$ cat config.mk
export PLATFORM = asap7
export DESIGN_NAME = div_seq
export DESIGN_NICKNAME = d
export VERILOG_FILES = /design/src/rtl/div_seq.sv
export SDC_FILE = /design/constraint.sdc
export NUM_CORES = 1
export LEC_CHECK = 0
export ABC_AREA = 1
export CORE_ASPECT_RATIO = 0.9
export CORE_MARGIN = 3
export CORE_UTILIZATION = 65
export CORNER = TC
export CTS_CLUSTER_DIAMETER = 10
export DETAILED_ROUTE_END_ITERATION = 10
export DONT_BUFFER_PORTS = 1
export PLACE_DENSITY = 0.82
export SLEW_MARGIN = 5
export SYNTH_ARGS = -nofsm -noshare
export SYNTH_HDL_FRONTEND = slang
export SYNTH_SLANG_ARGS = --single-unit
$ cat constraint.sdc
# times in ps, capacitances in fF
create_clock -name clk -period 550 [get_ports clk]
set_input_delay 55 -clock clk [delete_from_list [all_inputs] [get_ports clk]]
set_output_delay 55 -clock clk [all_outputs]
set_load 1 [all_outputs]
$ cat src/rtl/div_seq.sv
// div_seq: multi-cycle signed restoring divider, one quotient bit per clock
//   clk       rising-edge clock
//   reset_n   asynchronous active-low reset
//   ctrl_DIV  start pulse; operands sampled on the edge where it is high
//   dividend  signed dividend
//   divisor   signed divisor
//   quotient  signed quotient (truncated toward zero), registered
//   remainder signed remainder (sign of dividend), registered
//   rdy       one-cycle result-valid pulse
//   exception divide-by-zero / overflow flag, held until the next start
module div_seq #(
  parameter int WIDTH = 32
) (
  input  logic             clk,
  input  logic             reset_n,
  input  logic             ctrl_DIV,
  input  logic [WIDTH-1:0] dividend,
  input  logic [WIDTH-1:0] divisor,
  output logic [WIDTH-1:0] quotient,
  output logic [WIDTH-1:0] remainder,
  output logic             rdy,
  output logic             exception
);
  localparam int CW = $clog2(WIDTH);
  typedef enum logic [1:0] {IDLE, RUN, FIX, DONE} state_t;
  state_t           state_q, state_d;
  logic [WIDTH:0]   r_q, r_d, sh, t;
  logic [WIDTH-1:0] qr_q, qr_d, dvs_q, dvs_d, quo_q, quo_d, rem_q, rem_d, a_dd, a_dv;
  logic [CW-1:0]    cnt_q, cnt_d;
  logic             sq_q, sq_d, sr_q, sr_d, dz_q, dz_d, rdy_q, rdy_d, exc_q, exc_d, ovf;
  assign a_dd = dividend[WIDTH-1] ? -dividend : dividend;
  assign a_dv = divisor[WIDTH-1] ? -divisor : divisor;
  assign ovf  = (dividend == {1'b1, {(WIDTH-1){1'b0}}}) && (divisor == '1);
  assign sh   = {r_q[WIDTH-1:0], qr_q[WIDTH-1]};
  assign t    = sh - {1'b0, dvs_q};
  always_comb begin
    state_d = state_q;
    r_d     = r_q;
    qr_d    = qr_q;
    dvs_d   = dvs_q;
    cnt_d   = cnt_q;
    sq_d    = sq_q;
    sr_d    = sr_q;
    dz_d    = dz_q;
    quo_d   = quo_q;
    rem_d   = rem_q;
    rdy_d   = rdy_q;
    exc_d   = exc_q;
    if (ctrl_DIV) begin
      r_d     = '0;
      qr_d    = a_dd;
      dvs_d   = a_dv;
      cnt_d   = '0;
      sq_d    = dividend[WIDTH-1] ^ divisor[WIDTH-1];
      sr_d    = dividend[WIDTH-1];
      dz_d    = divisor == '0;
      rdy_d   = 1'b0;
      exc_d   = 1'b0;
      state_d = (divisor == '0 || ovf) ? DONE : RUN;
    end else begin
      case (state_q)
        RUN: begin
          // borrow out of the trial subtraction means the divisor did not fit
          r_d     = t[WIDTH] ? sh : t;
          qr_d    = {qr_q[WIDTH-2:0], ~t[WIDTH]};
          cnt_d   = cnt_q + 1'b1;
          state_d = (cnt_q == CW'(WIDTH-1)) ? FIX : RUN;
        end
        FIX: begin
          quo_d   = sq_q ? -qr_q : qr_q;
          rem_d   = sr_q ? -r_q[WIDTH-1:0] : r_q[WIDTH-1:0];
          exc_d   = 1'b0;
          rdy_d   = 1'b1;
          state_d = DONE;
        end
        DONE: begin
          // rdy low on entry marks a special case arriving straight from start
          if (rdy_q) begin
            rdy_d   = 1'b0;
            state_d = IDLE;
          end else begin
            quo_d = dz_q ? '0 : {1'b1, {(WIDTH-1){1'b0}}};
            rem_d = '0;
            exc_d = 1'b1;
            rdy_d = 1'b1;
          end
        end
        default: ;
      endcase
    end
  end
  always_ff @(posedge clk or negedge reset_n) begin
    if (!reset_n) begin
      state_q <= IDLE;
      r_q     <= '0;
      qr_q    <= '0;
      dvs_q   <= '0;
      cnt_q   <= '0;
      sq_q    <= 1'b0;
      sr_q    <= 1'b0;
      dz_q    <= 1'b0;
      quo_q   <= '0;
      rem_q   <= '0;
      rdy_q   <= 1'b0;
      exc_q   <= 1'b0;
    end else begin
      state_q <= state_d;
      r_q     <= r_d;
      qr_q    <= qr_d;
      dvs_q   <= dvs_d;
      cnt_q   <= cnt_d;
      sq_q    <= sq_d;
      sr_q    <= sr_d;
      dz_q    <= dz_d;
      quo_q   <= quo_d;
      rem_q   <= rem_d;
      rdy_q   <= rdy_d;
      exc_q   <= exc_d;
    end
  end
  assign quotient  = quo_q;
  assign remainder = rem_q;
  assign rdy       = rdy_q;
  assign exception = exc_q;
endmodule

# After elaboration in Yosys (flattened, before gate mapping)
# Cells that the tools add are included.
# totals
reg_bits	172
in_bits	67
out_inout_bits	66
# op_classes
add_sub_neg	6
n_eq_ne	9
n_mux	27
bitwise	3
reduce_logical	10
# ops
cell	count
two-way mux 32 bit	12
negation 32 bit	4
one-hot mux 32 bit (2 select lines)	2
== test 32 bit, second input constant	2
subtractor 33 x 32 -> 33 bit	1
logical NOT 32 bit	1
two-way mux 5 bit	2
two-way mux 2 bit	4
!= test 3 bit, second input constant	2
one-hot mux 2 bit (3 select lines)	1
adder 5 x 1 -> 5 bit, second input constant	1
== test 5 bit, second input constant	1
== test 2 bit, second input constant	2
two-way mux 1 bit	4
one-hot mux 1 bit (2 select lines)	2
AND reduction 2 bit	2
nonzero test 2 bit	2
nonzero test 4 bit	1
AND reduction 3 bit	1
nonzero test 3 bit	1
== test 2 x 1 -> 1 bit, second input constant	1
!= test 2 bit, second input constant	1
inverter 1 bit	2
logical AND 1 bit	1
2 further kinds	2

# Longest topological paths before layout
# Gate-level depths: netlist of run 1.
# logic_depth
word_depth	5
mapped_depth	14
mapped_depth_nobuf	14

# Least setup slack after synthesis of run 1
# Ideal clock, no wire load.
# synth_path
kind	reg2reg
start	register r_q[0]
end	register r_q[29]
setup_time_ps	25.0
arrival_ps	375.8
required_time_ps	525.0
setup_slack_ps	149.2
stages_incl_launch_ff	14
n_path_buf	1
synth_period_minus_slack_ps	400.8
path_cell_list	DFFASRHQNx1 -> INVx1 -> FAx1 -> INVx1 -> NAND3x1 -> AOI21x1 -> NAND2x1 -> AOI21x1 -> OAI21x1 -> NAND2x1 -> XOR2x2 -> BUFx3 -> NOR2x1 -> OAI21x1
# synth_via
elab_chain_len	4
# synth_lines
element	line_no	source
start, declared	27	logic [WIDTH:0] r_q, r_d, sh, t;
start signal, assigned	108	r_q <= r_d;
subtractor 33 x 32 -> 33 bit	35	assign t = sh - {1'b0, dvs_q};
two-way mux 32 bit	64	r_d = t[WIDTH] ? sh : t;
two-way mux 32 bit	61	case (state_q)
two-way mux 32 bit	49	if (ctrl_DIV) begin
# Every way passes these cells. The select of a mux whose other input is x is not followed.
# A chain may end at the register's enable or synchronous reset.

# Final worst setup path of run 1
# layout_path
start	register dvs_q[0]
end	register r_q[17]
# layout_via
elab_chain_len	4
# layout_lines
element	line_no	source
start, declared	28	logic [WIDTH-1:0] qr_q, qr_d, dvs_q, dvs_d, quo_q, quo_d, rem_q, rem_d, a_dd, a_dv;
start signal, assigned	110	dvs_q <= dvs_d;
subtractor 33 x 32 -> 33 bit	35	
two-way mux 32 bit	64	
two-way mux 32 bit	61	
two-way mux 32 bit	49	
# Every way passes these cells. The select of a mux whose other input is x is not followed.

==> results of run 1 <==
[power groups by stage]
| stage | combinational (uW) | sequential, uW | clock [uW] |
|---|---|---|---|
| finish | 382 | 370 | 316 |
| CTS | 378 | 369 | 317 |
| global route | 401 | 372 | 327 |
| floorplan | 322 | 367 | 0 |
| global placement | 348 | 375 | 0 |
| detailed placement | 352 | 376 | 0 |
[metal layers]
layer,track usage [%],vias to the layer above
M7,0,-
M6,0,0
M5,2.41,0
M4,4.78,130
M3,19.3,1226
M2,23.4,8422
M1,-,5754
[final timing paths]
path                          startpoint             to  slack (ps)
setup / recovery                dvs_q[0]        r_q[17]          79
hold / removal              dividend[31]       qr_q[22]           4
setup reg to reg                dvs_q[0]        r_q[17]          79
hold reg to reg            remainder[17]  remainder[17]          57
max in group asynchronous        reset_n      dvs_q[20]         355
min in group asynchronous        reset_n   quotient[11]          18
[flip-flops by register name, summed over array words and instances (netlist names)]
register,flops
remainder,32
cnt_q,5
r_q,32
exception,1
sr_q,1
rdy,1
sq_q,1
dz_q,1
quotient,32
state_q,2
dvs_q,32
qr_q,32
[final cells by class]
class,count,area [sq um],share of cell area [%]
Clock buffer,24,4.48,1.94
Clock inverter,7,0.642,0.277
Inverter,295,13.1,5.66
Multi-Input combinational cell,1166,128,55.3
Sequential cell,172,65.2,28.2
Tap cell,124,3.62,1.56
Tie cell,172,7.52,3.25
Timing Repair Buffer,103,8.84,3.82
[cell usage in the layout, fill, tap and decap left out, types with 10 or more instances in the layout]
master | netlist | layout
NOR2x1 | 162 | 162
AND2x2 | 78 | 78
AO22x1 | 43 | 43
BUFx2 | 52 | 90
OAI21x1 | 195 | 195
DFFASRHQNx1 | 172 | 172
AND4x1 | 22 | 22
OR3x1 | 14 | 14
INVx2 | 10 | 10
BUFx10 | 0 | 19
TIEHIx1 | 1 | 172
XNOR2x2 | 39 | 39
XOR2x2 | 101 | 101
NAND3x1 | 18 | 18
AO21x1 | 103 | 102
OA21x2 | 24 | 24
INVx1 | 284 | 284
OAI22x1 | 14 | 14
AOI21x1 | 74 | 74
AND3x1 | 58 | 58
NAND2x1 | 161 | 161
[stage by stage]
step	instance area (sq um)	cells	utilization, %
3_3_place_gp	218	1940	68.8
6_report	231	2063	72.9
5_1_grt	231	2063	72.9
3_5_place_dp	218	1940	68.8
4_1_cts	229	2049	72.3
2_1_floorplan	219	1869	-
[worst max-delay path, stage by stage (launching register included)]
cell         delay (ps)
DFFASRHQNx1          72
INVx1                18
NAND2x1              16
FAx1                 43
INVx1                20
NAND3x1              22
AOI21x1              20
NAND2x1              26
AOI21x1              18
OAI21x1              18
NAND2x1              16
XOR2x2               58
BUFx6f               38
NOR2x1               26
OAI21x1              15
[cell families after synthesis]
group	after synthesis	share of synthesized area, %
other	1	0.0207
buffers and inverters	359	8.59
adder cells (fa/ha/maj)	2	0.159
XOR/XNOR	143	10.9
flip-flops	172	30.9
AND/OR/NAND/NOR	542	23.8
AO/OA/AOI/OAI	479	25.7
==> metrics.txt, run 1 <==
crit start category=flip-flop; YS warnings=1; RSZ-0062 raised after global routing=false; Root Driver=BUFx4; post-layout worst setup margin=79.2 ps; CTS tree=built; P_sw=403 uW; DRC=0; Clock Latency Late Sink=93 ps; worst hold margin=3.59 ps; Yosys top cell area share=30.9%; clock sinks=172; Tmin final=471 ps; total power=1070 uW; pin count of the biggest net entering global routing=173; post-CTS setup buffer count=0; vias=15532; Initial Util=66.6%; M3 wire len=2280 um; register share of total power=34.7%; number of cells on the worst reg-to-reg path=14; Max-cap violations=0; Synth Area per Inst=0.124 sq um; Fin. Hold Viols=0; clock share of power=29.6%; First-pass DRT Iterations=4; vias in the first global route=13743; Total GRT Usage=10.2%; ANT cells=0; Lkg Pwr=0.170 uW; CP Data Arrival Time=538 ps; die area=578 sq um; CTS Buffer Depth=2; fraction of registers with async set/reset=100%; Post-Syn Area=211 sq um; distinct cell type count after synthesis=41; Horiz. Die Dim=25 um; most area-consuming cells after synthesis=DFFASRHQNx1, OAI21x1, XOR2x2; status=finished, final reports clean; pwr/cell area=4620 mW/mm^2; critical path class=flip-flop to flip-flop; Clock transition at path regs=19 ps; setup tns final=0 ps; synthesis-to-layout area growth=9.46%; Tcrit/Tclk final=85.6%; max frequency=2120 MHz; Sw Share=37.7%; slew margin rel.=28.7%; initial DRC count=410; HP Class=primary input to flip-flop; Top Metal Used=M5; sequential area share after synthesis=30.9%; most common cell in the netlist=INVx1; share of cells above drive strength 1=21.2%; P_int=665 uW; Logic pwr share=35.8%; pin slew with the least headroom to its limit=228 ps; maximum VDD drop=4.11 mV; final WL=5000 um; core area=317 sq um; Post-Place Setup Slack=88.9 ps; DP HPWL=3880 um; Hold-fix buffers, CTS=78; Setup violations, final=0; WL per Instance=2.42 um; grt ovf=0; clk_skew=11.1 ps; first-pass GRT wire length=7500 um; TritonCTS buffer count=17; fillers=1651; die height=23.1 um; register bit total from synthesis=172; Final Max Slew Viols=0; Max FO, Critical Path=23; post-synthesis cell count=1698; GPL Wtd Cong=0.605; Synth Flop Type=DFFASRHQNx1; hold depth=4; boundary pin count=133; port bufs=0; Synth area leader=DFFASRHQNx1; Antenna Nets Post-Route=0; routed wl M4=843 um; DRT M2 WL=1680 um; vias per inst=7.53; synth cell count leaders=INVx1, OAI21x1, DFFASRHQNx1, NOR2x1, NAND2x1; CP endpoint kind=flip-flop; Final nets=1995; H-tree lvl count=4; Crit path required time=617 ps; Cell Rows=62
Note: power is estimated with default switching activity, not from simulation.
==> inputs of run 2 (changes only) <==
BUFFER_PORTS_ARGS = -buffer_cell BUFx2_ASAP7_75t_R   (was unset)
CORE_UTILIZATION = 60   (was 65)
DONT_BUFFER_PORTS = unset   (was 1)
PLACE_DENSITY = 0.8   (was 0.82)
==> run 2 against run 1 <==
Critical path depth is 1 lower. Via count is 0.15% lower. Combinational power is 6.5% higher. Critical path type unchanged.
==> metrics.txt, run 2 (synthesized netlist as in run 1, its figures left out) <==
M3 wire len=2260 um; Placed Area=229 sq um; WL per Instance=2.27 um; boundary pin count=133; pwr/cell area=4620 mW/mm^2; CTS Buffer Depth=2; Root Driver=BUFx4; Max-cap violations=0; clock sinks=172; maximum VDD drop=2.89 mV; pin count of the biggest net entering global routing=79; CP Data Arrival Time=544 ps; Non-Filler Instances=2132; die area=613 sq um; commonest non-fill, non-tap cell in the layout=INVx1; status=finished, final reports clean; most frequent cells in the layout=INVx1, OAI21x1, DFFASRHQNx1, TIEHIx1, NOR2x1; DRC=0; most frequent cell on the critical path=OAI21x1; Fin. Hold Viols=0; total power=1090 uW; First-pass DRT Iterations=4; max frequency=2100 MHz; critical path class=flip-flop to flip-flop; ANT cells=0; Final Max Slew Viols=0; Clock transition at path regs=20 ps; Critical-path top delay cell=XOR2x2; routed wl M4=702 um; fin area=236 sq um; core area=346 sq um; Lkg Pwr=0.176 uW; Total GRT Usage=9.40%; CP endpoint kind=flip-flop; Initial Util=61.1%; die height=23.8 um; CP cell instances=INVx1, FAx1, INVx1, NAND3x1, AOI21x1, NAND2x1, AOI21x1, OAI21x1, NAND2x1, XOR2x2, BUFx6f, OAI21x1, OAI21x1; share of cells above drive strength 1=23.7%; slew margin rel.=36.5%; Antenna Nets Post-Route=0; Final nets=2057; Clock Latency Late Sink=89 ps; RSZ-0062 raised after global routing=false; Setup violations, final=0; Tmin final=477 ps; port bufs=132; vias=15508; Largest stage delay, worst path=73 ps; vias in the first global route=13938; pin slew with the least headroom to its limit=203 ps; first-pass GRT wire length=7460 um; Horiz. Die Dim=25.8 um; Cell Rows=65; HP Class=primary input to flip-flop; setup tns final=0 ps; Tcrit/Tclk final=86.8%; final WL=4840 um; clk_skew=6.59 ps; worst hold margin=5.27 ps; synthesis-to-layout area growth=11.7%; initial DRC count=315; GPL Wtd Cong=0.593; DP HPWL=3980 um; H-tree lvl count=4; crit start category=flip-flop; cell total after placement=2083; fillers=1877; TritonCTS buffer count=17; post-CTS setup buffer count=0; vias per inst=7.27; grt ovf=0; DRT M2 WL=1740 um; Crit path required time=616 ps; CTS tree=built; Max FO, Critical Path=17
[run 2: changes by cell type in the layout (fill, tap and decap cells not counted), moves of 3 or more]
cell	delta
INVx5	+4
BUFx8	-3
BUFx2	+57
BUFx3	+4
CKINVDCx5p33	+3
[run 2: metrics by stage]
step | setup WS (ps) | util, %
6_report | 72.7 | 68.2
5_1_grt | 54.1 | 68.2
4_1_cts | 76.3 | 68.1
3_5_place_dp | 78.2 | 66.2
3_3_place_gp | 91.5 | 66.2
2_1_floorplan | 149 | -
[run 2: layout make-up]
type | instances | area, sq um | area share (%)
flip-flops and latches | 172 | 65.2 | 27.6
tie cells | 172 | 7.52 | 3.19
clock buffers | 19 | 3.75 | 1.59
clock inverters | 13 | 2.11 | 0.896
inverters | 295 | 13.1 | 5.54
repair buffers | 165 | 12.7 | 5.37
well taps | 130 | 3.79 | 1.61
multi-input cells | 1166 | 128 | 54.2
[run 2: worst max-delay path: cells and delay by family (launching register included)]
| kind | cells | cell delay [ps] |
|---|---|---|
| buf+inv | 3 | 102 |
| compound gates | 5 | 90 |
| simple gates | 3 | 64 |
| flops | 1 | 70 |
| fa+ha+maj | 1 | 49 |
| xor+xnor | 1 | 73 |
[run 2: metal layers]
layer  vias up  part of all wire, %  global-route usage (%)
M6           0                    0                       0
M4          98                   14                    3.84
M1        5880                    -                       -
M2        8475                   36                    21.7
M3        1053                   47                    18.2
M5           2                  2.8                    1.94
M7           -                    0                       0
[run 2: worst paths after layout]
| kind | start | endpoint | slack [ps] | depth (start not counted) |
|---|---|---|---|---|
| setup reg to reg | r_q[0] | r_q[2] | 73 | 13 |
| hold reg to reg | quotient[29] | quotient[29] | 58 | 1 |
| min in group asynchronous | reset_n | quotient[4] | 13 | 3 |
| setup / recovery | r_q[0] | r_q[2] | 73 | 13 |
| max in group asynchronous | reset_n | dvs_q[4] | 386 | 4 |
| hold / removal | divisor[1] | dvs_q[1] | 5 | 3 |
[run 2: timing repair]
item,CTS,global route
hold buffers,14,3
endpoints found under the hold margin,71,3
gates resized for setup,0,0
[run 2: power by group]
group / internal, uW / switching, uW
registers: 325 / 46.1
clock network: 154 / 156
logic: 184 / 223
==> inputs of run 3 (changes only) <==
HOLD_SLACK_MARGIN = 15.0   (was unset)
==> run 3 against run 2 <==
Non-clock buffer count rose by 36. Largest cell class unchanged. First-iteration DRC count rose by 13%. Clock-buffer cell count did not move. Combinational power rose by 1%. Sequential power barely moved. Cell count rose by 1.7%. Final area rose by 1.2%. Global-route usage rose by 0.12 points. Power rose by 0.50%. Worst hold slack improved by 15 ps. Via count rose by 1.1%. Wire length rose by 1.2%.
==> metrics.txt, run 3 (synthesized netlist as in run 1, its figures left out) <==
Initial Util=61.1%; P_int=667 uW; WL per Instance=2.26 um; Antenna Nets Post-Route=0; DRT M2 WL=1750 um; max frequency=2100 MHz; setup tns final=0 ps; CP Data Arrival Time=544 ps; register share of total power=33.9%; port bufs=132; ANT cells=0; clock sinks=172; initial DRC count=355; TritonCTS buffer count=17; vias per inst=7.23; die height=23.8 um; HP Class=primary input to flip-flop; Sw Share=39.1%; Logic pwr share=37.6%; clock share of power=28.5%; First-pass DRT Iterations=4; M3 wire len=2290 um; fillers=1846; pin slew with the least headroom to its limit=203 ps; crit start category=flip-flop; clk_skew=6.69 ps; Setup violations, final=0; Post-Place Setup Slack=78.2 ps; post-CTS setup buffer count=0; share of cells above drive strength 1=25.0%; Crit path required time=617 ps; vias=15676; boundary pin count=133; Hold-fix buffers, CTS=51; RSZ-0062 raised after global routing=false; slew margin rel.=36.5%; Max FO, Critical Path=17; Clock Latency Late Sink=89 ps; die area=613 sq um; DP HPWL=3980 um; vias in the first global route=14138; cell total after placement=2083; status=finished, final reports clean; Lkg Pwr=0.179 uW; DRC=0; most frequent cells in the layout=INVx1, OAI21x1, BUFx2, DFFASRHQNx1, TIEHIx1; maximum VDD drop=2.89 mV; Clock transition at path regs=20 ps; Non-Filler Instances=2168; Horiz. Die Dim=25.8 um; routed wl M4=728 um; CTS Buffer Depth=2; pin count of the biggest net entering global routing=79; final WL=4900 um; Final nets=2093; Max-cap violations=0; Fin. Hold Viols=0; GPL Wtd Cong=0.593; first-pass GRT wire length=7560 um; Total GRT Usage=9.51%; Tcrit/Tclk final=86.7%; synthesis-to-layout area growth=13.0%; H-tree lvl count=4; Cell Rows=65; commonest non-fill, non-tap cell in the layout=INVx1; CP endpoint kind=flip-flop; P_sw=428 uW; pwr/cell area=4590 mW/mm^2; CTS tree=built; Final Max Slew Viols=0; grt ovf=0; Root Driver=BUFx4; critical path class=flip-flop to flip-flop; Tmin final=477 ps; post-layout worst setup margin=73.0 ps; core area=346 sq um
run 3: cell types whose count changed in the layout (fill, tap and decap cells not counted):
cell / delta
BUFx2: +35
BUFx8: +1
run 3: critical path, stage by stage, from the launching register on:
cell and delay (ps):
DFFASRHQNx1 71, INVx1 36, FAx1 49, INVx1 21, NAND3x1 22, AOI21x1 20
NAND2x1 27, AOI21x1 19, OAI21x1 17, NAND2x1 15, XOR2x2 73, BUFx6f 45
OAI21x1 17, OAI21x1 18
run 3: area by class of cell:
type / count / area, sq um / area share (%)
tie: 172 / 7.52 / 3.15
tap: 130 / 3.79 / 1.59
clock inverter: 13 / 2.11 / 0.886
clock buffer: 19 / 3.75 / 1.57
timing repair buffer: 201 / 15.4 / 6.45
multi-input combinational: 1166 / 128 / 53.6
sequential: 172 / 65.2 / 27.3
inverter: 295 / 13.1 / 5.48
run 3: metrics by stage:
step	hold slack, ps	instance area (sq um)	power (uW)	util [%]
finish	20.3	239	1090	69.0
global route	15.4	239	1130	69.0
CTS	15.0	239	1090	69.0
detailed placement	57.2	229	781	66.2
global placement	57.4	229	776	66.2
floorplan	33.8	219	690	-
run 3: path summary, 6_finish.rpt:
path / startpoint / endpoint / slack, ps / depth (start not counted)
setup / recovery: r_q[0] / r_q[2] / 73 / 13
hold / removal: divisor[25] / dvs_q[25] / 20 / 4
setup reg to reg: r_q[0] / r_q[2] / 73 / 13
hold reg to reg: quotient[29] / quotient[29] / 58 / 1
max in group asynchronous: reset_n / quotient[25] / 470 / 4
min in group asynchronous: reset_n / quotient[5] / 23 / 4
run 3: layer usage:
layer	global-route usage (%)	share of wire, %
M7	0	0
M6	0	0
M5	1.92	2.8
M4	3.88	15
M3	18.5	47
M2	21.9	36
run 3: power by group through the flow:
| stage | Clock, uW | Combinational (uW) | Sequential, uW |
|---|---|---|---|
| global placement | 0 | 400 | 376 |
| CTS | 312 | 412 | 370 |
| detailed placement | 0 | 404 | 377 |
| finish | 312 | 412 | 371 |
| global route | 324 | 433 | 373 |
| floorplan | 0 | 322 | 367 |
